### config.mk
export PLATFORM = asap7
export DESIGN_NAME = serial_tx_scheduler
export DESIGN_NICKNAME = d
export VERILOG_FILES = /design/src/rtl/serial_tx_scheduler.sv
export SDC_FILE = /design/constraint.sdc
export NUM_CORES = 1
export LEC_CHECK = 0
export BUFFER_PORTS_ARGS = -buffer_cell BUFx4_ASAP7_75t_R
export CAP_MARGIN = 20
export CELL_PAD_IN_SITES_DETAIL_PLACEMENT = 1
export CELL_PAD_IN_SITES_GLOBAL_PLACEMENT = 2
export CORE_MARGIN = 1
export CORE_UTILIZATION = 35
export CORNER = WC
export CTS_CLUSTER_DIAMETER = 10
export DETAILED_ROUTE_END_ITERATION = 8
export PLACE_DENSITY_LB_ADDON = 0.1
export REMOVE_ABC_BUFFERS = 1
export SYNTH_ARGS = -nofsm -noshare
export SYNTH_HDL_FRONTEND = slang
export SYNTH_SLANG_ARGS = --single-unit
### constraint.sdc
# times in ps, capacitances in fF
create_clock -name clk -period 590 [get_ports clk]
set_input_delay 88.5 -clock clk [delete_from_list [all_inputs] [get_ports clk]]
set_output_delay 88.5 -clock clk [all_outputs]
set_load 1 [all_outputs]
### src/rtl/serial_tx_scheduler.sv
// serial_tx_scheduler
//   Round-robin arbiter plus frame sequencer for four transmit channels that
//   share one serial line. Frame on the line: start(0), 2-bit channel ID
//   (MSB first), DW data bits (LSB first), stop(1). The FSM advances only on
//   step_en cycles; ack and frame_done are single-clk pulses.
//
// Ports
//   clk        system clock
//   rst        asynchronous, active-high reset
//   step_en    one-clk advance strobe
//   req        per-channel transmit request (level)
//   data_in    channel c payload on [c*DW +: DW]
//   ack        one-hot pulse: granted channel's data captured
//   ser_out    serial line, idles high
//   busy       frame in progress (any state except IDLE)
//   cur_ch     channel being sent; holds last value in IDLE
//   frame_done pulse on the step that leaves STOP
module serial_tx_scheduler #(
    parameter int DW  = 8,
    parameter int NCH = 4
) (
    input  logic              clk,
    input  logic              rst,
    input  logic              step_en,
    input  logic [NCH-1:0]    req,
    input  logic [NCH*DW-1:0] data_in,
    output logic [NCH-1:0]    ack,
    output logic              ser_out,
    output logic              busy,
    output logic [1:0]        cur_ch,
    output logic              frame_done
);

    // Counter must hold 1 (ID phase) and DW-1 (DATA phase).
    localparam int CW = (DW < 2) ? 1 : $clog2(DW + 1);

    typedef enum logic [2:0] {
        IDLE  = 3'd0,
        START = 3'd1,
        ID    = 3'd2,
        DATA  = 3'd3,
        STOP  = 3'd4
    } state_t;

    state_t          state, state_n;
    logic [CW-1:0]   cnt, cnt_n;
    logic [DW-1:0]   shift, shift_n;
    logic [1:0]      rr_ptr, rr_ptr_n;
    logic [1:0]      cur_ch_n;
    logic [NCH-1:0]  ack_n;
    logic            frame_done_n;

    logic            gnt_vld;
    logic [1:0]      gnt_ch;
    logic [DW-1:0]   ch_data [NCH];

    for (genvar g = 0; g < NCH; g++) begin : g_slice
        assign ch_data[g] = data_in[g*DW +: DW];
    end

    // Round-robin search: scan from farthest offset down to nearest so the
    // channel right after rr_ptr is the last (and therefore winning) match.
    // Offset 4 wraps to rr_ptr itself, giving it lowest priority.
    always_comb begin
        logic [1:0] cand;
        gnt_vld = 1'b0;
        gnt_ch  = rr_ptr;
        cand    = rr_ptr;
        for (int i = NCH; i >= 1; i--) begin
            cand = rr_ptr + 2'(i);
            if (req[cand]) begin
                gnt_vld = 1'b1;
                gnt_ch  = cand;
            end
        end
    end

    always_comb begin
        state_n      = state;
        cnt_n        = cnt;
        shift_n      = shift;
        rr_ptr_n     = rr_ptr;
        cur_ch_n     = cur_ch;
        ack_n        = '0;
        frame_done_n = 1'b0;
        if (step_en) begin
            case (state)
                IDLE: begin
                    if (gnt_vld) begin
                        shift_n       = ch_data[gnt_ch];
                        cur_ch_n      = gnt_ch;
                        rr_ptr_n      = gnt_ch;
                        ack_n[gnt_ch] = 1'b1;
                        state_n       = START;
                    end
                end
                START: begin
                    state_n = ID;
                    cnt_n   = CW'(1);
                end
                ID: begin
                    if (cnt == '0) state_n = DATA;
                    else           cnt_n   = cnt - CW'(1);
                end
                DATA: begin
                    shift_n = shift >> 1;
                    if (cnt == CW'(DW - 1)) begin
                        state_n = STOP;
                        cnt_n   = '0;
                    end else begin
                        cnt_n = cnt + CW'(1);
                    end
                end
                STOP: begin
                    state_n      = IDLE;
                    frame_done_n = 1'b1;
                end
                default: state_n = IDLE;
            endcase
        end
    end

    always_ff @(posedge clk or posedge rst) begin
        if (rst) begin
            state      <= IDLE;
            cnt        <= '0;
            shift      <= '0;
            rr_ptr     <= 2'd3;
            cur_ch     <= 2'd0;
            ack        <= '0;
            frame_done <= 1'b0;
        end else begin
            state      <= state_n;
            cnt        <= cnt_n;
            shift      <= shift_n;
            rr_ptr     <= rr_ptr_n;
            cur_ch     <= cur_ch_n;
            ack        <= ack_n;
            frame_done <= frame_done_n;
        end
    end

    // Line value is a pure decode of registered state.
    always_comb begin
        ser_out = 1'b1;
        case (state)
            IDLE:    ser_out = 1'b1;
            START:   ser_out = 1'b0;
            ID:      ser_out = cur_ch[cnt[0]];
            DATA:    ser_out = shift[0];
            STOP:    ser_out = 1'b1;
            default: ser_out = 1'b1;
        endcase
    end

    assign busy = (state != IDLE);

endmodule
==> results of run 1 <==
==> flip-flops by register name (all words and copies together), names as in the netlist <==
register    cells
state           3
cur_ch          2
ack             4
frame_done      1
rr_ptr          2
cnt             4
shift           8
==> cells by family (layout without fill, tap and decap cells) <==
kind of cell	Yosys count	after routing	synth area share, %
buffers and inverters	47	90	10.37
other	1	24	0.1604
flip-flops	24	24	33.37
AO/OA/AOI/OAI	72	72	32.67
AND/OR/NAND/NOR	67	67	23.42
==> power breakdown <==
part,switching [uW],internal [uW],leakage [uW]
registers,15.2,54.5,0.0529
clock network,12.4,4.76,0.00389
logic,70.0,71.5,0.294
total,97.6,131,0.351
==> synth_stat cells <==
cell                     instances
AO22x1_ASAP7_75t_R               5
AO32x1_ASAP7_75t_R               3
INVx2_ASAP7_75t_R                1
OA211x2_ASAP7_75t_R             11
OR2x2_ASAP7_75t_R                1
AO21x1_ASAP7_75t_R              10
AND3x1_ASAP7_75t_R               9
NOR2x1_ASAP7_75t_R               7
OAI21x1_ASAP7_75t_R              4
OA22x2_ASAP7_75t_R               1
AND5x1_ASAP7_75t_R               1
OR3x1_ASAP7_75t_R                8
NAND2x1_ASAP7_75t_R              9
AO221x1_ASAP7_75t_R              2
INVx1_ASAP7_75t_R               32
AO22x2_ASAP7_75t_R               5
BUFx3_ASAP7_75t_R                1
OA21x2_ASAP7_75t_R              12
OR4x1_ASAP7_75t_R                8
BUFx4f_ASAP7_75t_R               1
AOI22x1_ASAP7_75t_R              1
TIEHIx1_ASAP7_75t_R              1
DFFASRHQNx1_ASAP7_75t_R         24
AO222x2_ASAP7_75t_R              1
AO31x2_ASAP7_75t_R               5
AND4x1_ASAP7_75t_R              12
BUFx6f_ASAP7_75t_R               4
OR5x1_ASAP7_75t_R                2
NOR2x2_ASAP7_75t_R               1
AOI21x1_ASAP7_75t_R             12
OR2x6_ASAP7_75t_R                1
BUFx2_ASAP7_75t_R                8
AND2x2_ASAP7_75t_R               8
==> stage by stage <==
step                      hold slack [ps]  total power, uW
after floorplan                     86.20            179.5
final                               41.68            228.8
after CTS                           38.52            230.5
after global routing                35.29            239.9
after detailed placement            93.72            213.1
after global placement              93.50            212.4
==> area by class of cell <==
type,count,share of cell area (%)
clock buffer,3,0.6372
clock inverter,1,0.2124
inverter,33,4.248
multi-input combinational,139,44.56
sequential,24,26.51
tap,64,5.438
tie,24,3.059
timing repair buffer,53,15.34
==> worst min path at each step <==
stage | startpoint | end | slack, ps | cells past startpoint
final | step_en | frame_done$_DFF_PP0_ | 42 | 2
after global routing | step_en | frame_done$_DFF_PP0_ | 35 | 2
after CTS | step_en | frame_done$_DFF_PP0_ | 39 | 2
after detailed placement | cur_ch[0]$_DFFE_PP0P_ | cur_ch[0]$_DFFE_PP0P_ | 94 | 1
after global placement | cnt[3]$_DFFE_PP0P_ | cnt[3]$_DFFE_PP0P_ | 93 | 1
after floorplan | cur_ch[0]$_DFFE_PP0P_ | cur_ch[0]$_DFFE_PP0P_ | 86 | 1
==> layer usage <==
layer / global-route usage [%] / wire, um / vias up
M1: - / - / 871
M5: 2.760 / 45 / 0
M4: 1.807 / 41 / 46
M6: 0 / 0 / 0
M2: 15.96 / 249 / 1205
M7: 0 / 0 / -
M3: 14.80 / 333 / 117
==> impl_metrics.tcl, run 1 <==
set metrics [dict create \
    ant_nets 0 \
    outcome "completed" \
    synth-warning-count 1 \
    cts_inserted_buffers 3 \
    first_global_vias 2266 \
    master_of_the_slowest_instance_on_the_critical_path "DFFASRHQNx1_ASAP7_75t_R" \
    avgViaCountPerCell 6.566 \
    synth.cell_area_sq_um 27.27 \
    criticalPathCategory "reg2reg" \
    core_region_area_sq_um 75.58 \
    power.leakage_uw 0.3509 \
    die_area_sq_um 117.2 \
    report.final.slew_viol_count 0 \
    finalHoldViolCount 0 \
    synth_cell_types 33 \
    netlist_top_cells_area "DFFASRHQNx1_ASAP7_75t_R 33%, AOI21x1_ASAP7_75t_R 5.1%, INVx1_ASAP7_75t_R 5.1%" \
    finalCritPeriodShare_pct 88.69 \
    initial_core_util_pct 36.07 \
    setup_slack_reg_to_reg_ps 67 \
    total_congestion_overflow 0 \
    worst-r2r-cell-count 6 \
    grt_use_total_pct 7.264 \
    layout.cells.most_common_list "47 x BUFx4_ASAP7_75t_R, 32 x INVx1_ASAP7_75t_R, 24 x DFFASRHQNx1_ASAP7_75t_R, 24 x TIEHIx1_ASAP7_75t_R" \
    ir_drop_v 0.001477 \
    period_needed_ps 523.3 \
    fmaxAchievable_mhz 1911 \
    timing.critical_path.cells "INVx1, AO32x1, NOR2x2, OA211x2, OR5x1, AO22x2" \
    powerDensity_nw_per_um2 6666 \
    required_ps 673 \
    detailed_place.area_sq_um 34.03 \
    synthToLayoutAreaGrowth_pct 25.88 \
    worst_path_largest_cell_delay_ps 137 \
    r2r-start "rr_ptr[1]$_DFFE_PP1P_" \
    hold_path_class "in2reg" \
    cp-end-kind "register" \
    grt_pass1_wl_mm 1.064 \
    clk_pin_slew_ps 72 \
    drt_pass1_iterations 4 \
    cts_max_path_buffers 2 \
    antenna_cells 0 \
    setup_violations 0 \
    finalInstanceArea_sq_um 34.32 \
    routed-via-count 2239 \
    postSynthCellCount 211 \
    multi_input_area_sq_um 15.29 \
    layout.nets 317 \
    gp_congestion 0.5395 \
    die_h_um 10.83 \
    ff_latch_area_sq_um 9.098 \
    root_buffer "BUFx2_ASAP7_75t_R" \
    std_cell_rows 32 \
    least_margin_pin_slew_ps 241.1 \
    cts.hold.buffers_added 0 \
    pin_count_of_the_biggest_net_entering_global_routing 20 \
    drt_drc_violations_left 0 \
    pin_count 48 \
    max_cap_viol_count 0 \
    layout.cells.most_common "BUFx4_ASAP7_75t_R" \
    violation_count_after_the_first_detailed_route_iteration 77 \
    tritoncts "built" \
    endpoint_of_the_most_critical_setup_path "shift[3]$_DFFE_PP0P_" \
    post_synth.cell_area_avg_sq_um 0.1292 \
    final_layout_size_suffix_gt1_share_pct 37.55 \
    worst_slew_slack_as_a_fraction_of_its_limit_pct 24.66 \
    synth.largest_area_cell "DFFASRHQNx1_ASAP7_75t_R" \
    start_kind "register" \
    cts_setup_buffers 0 \
    buf_inv_stages_crit_path 1 \
    cp_num_cells 6 \
    kind_of_cell_adding_the_most_delay_to_the_critical_path "compound AO/OA/AOI/OAI gates" \
    critical_path_peak_fanout 15 \
    cp.arrival_ps 606 \
    worst_r2r_endpoint "shift[3]$_DFFE_PP0P_" \
    dp_hpwl_um 536.4 \
    synth_top_area_share_pct 33.37 \
    grt_setup_unrepaired "false" \
    synth-seq-cells 24 \
    layoutNonFillerInstCount 341 \
    place_worst_setup_slack_ps 73.03 \
    clock_latency_reported_for_the_late_side_of_the_worst_skew_pair_ps 77 \
    ctsResizeCount 0 \
    final_critical_path_setup_slack_ps 66.72 \
    die_width_um 10.83 \
    dpl.cell_count 337 \
    number_of_inserted_filler_cells_in_the_final_layout 536 \
    postLayoutCoreUtil_pct 45.41 \
    clock_sink_count 24 \
    routed_wl_um 670 \
    avgRoutedWirePerCell_um 1.965 \
    seq_area_frac_synth_pct 33.37 \
    worst_setup_path_startpoint "rr_ptr[1]$_DFFE_PP1P_" \
    fin_skew_ps 8.993 \
    finalSetupTns_ps 0 \
    io_buffers 47 \
    cts-htree-levels 1 \
]
Power figures use the tool's default switching activity.
==> inputs of run 2 (changes only) <==
==> constraint.sdc (replaced) <==
# times in ps, capacitances in fF
create_clock -name clk -period 590 [get_ports clk]
set_input_delay 0 -clock clk [delete_from_list [all_inputs] [get_ports clk]]
set_output_delay 0 -clock clk [all_outputs]
set_load 1 [all_outputs]
==> run 2 against run 1 <==
Critical path type unchanged; largest power group unchanged; highest routed layer unchanged; first-iteration DRC count fell by 31%; count of clock-buffer cells in the layout is the same; flip-flop and latch count stayed put; worst setup slack improved by 8.6 ps.
==> impl_metrics.tcl, run 2 (synthesis gave the netlist of run 1 again) <==
set metrics [dict create \
    die_width_um 10.83 \
    clock_latency_reported_for_the_late_side_of_the_worst_skew_pair_ps 77 \
    final_critical_path_setup_slack_ps 75.31 \
    worst_hold_slack_ps 4.422 \
    cts-htree-levels 1 \
    die_area_sq_um 117.2 \
    clk_pin_slew_ps 72 \
    dpl.cell_count 337 \
    top_reg_by_flops "shift" \
    cts_max_path_buffers 2 \
    finalSetupTns_ps 0 \
    power.switching_uw 97.05 \
    layout.cells.most_common "BUFx4_ASAP7_75t_R" \
    antenna_cells 0 \
    routed-via-count 2240 \
    synthToLayoutAreaGrowth_pct 27.22 \
    critical_path_peak_fanout 15 \
    worst_slew_slack_as_a_fraction_of_its_limit_pct 23.75 \
    first_global_vias 2228 \
    max_cap_viol_count 0 \
    largest_reg_flops 8 \
    die_h_um 10.83 \
    cts_inserted_buffers 3 \
    worst-r2r-cell-count 6 \
    swShare_pct 42.35 \
    final_layout_size_suffix_gt1_share_pct 38.65 \
    place_worst_setup_slack_ps 78.41 \
    fmaxAchievable_mhz 1943 \
    hold_end "frame_done$_DFF_PP0_" \
    avgRoutedWirePerCell_um 1.858 \
    outcome "completed" \
    fin_skew_ps 10.50 \
    hold_path_class "in2reg" \
    total_congestion_overflow 0 \
    holdPathStages 4 \
    io_buffers 47 \
    min-delay-start "step_en" \
    clkPwrFrac_pct 7.4 \
    period_needed_ps 514.7 \
    r2r-start "rr_ptr[1]$_DFFE_PP1P_" \
    report.final.slew_viol_count 0 \
    drt_pass1_iterations 4 \
    grt_setup_unrepaired "false" \
    cell_internal_power_uw 131.8 \
    routed_wl_um 643 \
    power.leakage_uw 0.3559 \
    cp.arrival_ps 595 \
    tritoncts "built" \
    largest_registers "shift (8), ack (4), cnt (4)" \
    initial_core_util_pct 36.07 \
    pin_count 48 \
    grt_pass1_wl_mm 1.042 \
    finalCritPeriodShare_pct 87.24 \
    core_region_area_sq_um 75.58 \
    criticalPathCategory "reg2reg" \
    layout.nets 322 \
    layoutNonFillerInstCount 346 \
    gp_congestion 0.5397 \
    drt_drc_violations_left 0 \
    avgViaCountPerCell 6.474 \
    std_cell_rows 32 \
    share_of_total_power_in_sequential_cells_pct 30.3 \
    cts_setup_buffers 0 \
    violation_count_after_the_first_detailed_route_iteration 53 \
    grt_use_total_pct 7.018 \
    finalHoldViolCount 0 \
    layout.cells.most_common_list "47 x BUFx4_ASAP7_75t_R, 32 x INVx1_ASAP7_75t_R, 24 x DFFASRHQNx1_ASAP7_75t_R, 24 x TIEHIx1_ASAP7_75t_R" \
    required_ps 671 \
    powerDensity_nw_per_um2 6607 \
    pin_count_of_the_biggest_net_entering_global_routing 25 \
    setup_violations 0 \
    setup_slack_reg_to_reg_ps 75 \
    least_margin_pin_slew_ps 244.0 \
    dp_hpwl_um 520.4 \
    start_kind "register" \
    clock_sink_count 24 \
    cp-end-kind "register" \
    p_comb_share_pct 62.3 \
    worst_r2r_endpoint "shift[3]$_DFFE_PP0P_" \
    ant_nets 0 \
    ir_drop_v 0.001445 \
    root_buffer "BUFx2_ASAP7_75t_R" \
]
## run 2: worst max path at each step
stage | start | endpoint | slack (ps) | cells past startpoint
CTS | rr_ptr[1]$_DFFE_PP1P_ | shift[3]$_DFFE_PP0P_ | 77 | 6
detailed placement | rr_ptr[1]$_DFFE_PP1P_ | shift[3]$_DFFE_PP0P_ | 78 | 6
global route | rr_ptr[1]$_DFFE_PP1P_ | shift[3]$_DFFE_PP0P_ | 53 | 6
floorplan | state[0]$_DFFE_PP0P_ | shift[5]$_DFFE_PP0P_ | 53 | 5
finish | rr_ptr[1]$_DFFE_PP1P_ | shift[3]$_DFFE_PP0P_ | 75 | 6
global placement | rr_ptr[1]$_DFFE_PP1P_ | shift[3]$_DFFE_PP0P_ | 86 | 6
## run 2: final cells by class
class                           count  area [sq um]
Fill cell                         534         40.90
Clock inverter                      1       0.07290
Multi-Input combinational cell    139         15.29
Clock buffer                        3        0.2187
Sequential cell                    24         9.098
Inverter                           33         1.458
Timing Repair Buffer               58         5.628
Tie cell                           24         1.050
Tap cell                           64         1.866
## run 2: stage by stage
step	total power, uW	utilization, %	instance area [sq um]
2_1_floorplan	179.5	-	26.90
3_3_place_gp	212.4	45.02	34.03
3_5_place_dp	212.5	45.02	34.03
4_1_cts	230.8	45.89	34.69
5_1_grt	240.3	45.89	34.69
6_report	229.2	45.89	34.69
## run 2: power groups by stage
| stage | clock network (uW) | registers [uW] | logic [uW] |
|---|---|---|---|
| floorplan | 0 | 71.1 | 108 |
| global placement | 0 | 70.3 | 142 |
| detailed placement | 0 | 70.6 | 142 |
| CTS | 17.8 | 69.5 | 144 |
| global route | 18.4 | 70.7 | 151 |
| finish | 17.0 | 69.3 | 143 |
## run 2: layer usage
| layer | vias to the layer above | global-route usage, % | wire [um] |
|---|---|---|---|
| M7 | - | 0 | 0 |
| M6 | 0 | 0 | 0 |
| M5 | 0 | 2.503 | 44 |
| M4 | 40 | 1.630 | 36 |
| M3 | 123 | 13.93 | 310 |
| M2 | 1196 | 16.10 | 251 |
| M1 | 881 | - | - |
## run 2: what timing repair did
item                                   CTS  global route
endpoints found under the hold margin   26             0
resized for setup                        0             0
hold buffers                             5             0
## run 2: critical path: stages, from the launching register on
cell and delay (ps):
DFFASRHQNx1_ASAP7_75t_R 133, INVx1_ASAP7_75t_R 52, AO32x1_ASAP7_75t_R 87, NOR2x2_ASAP7_75t_R 59, OA211x2_ASAP7_75t_R 74, OR5x1_ASAP7_75t_R 72, AO22x2_ASAP7_75t_R 42
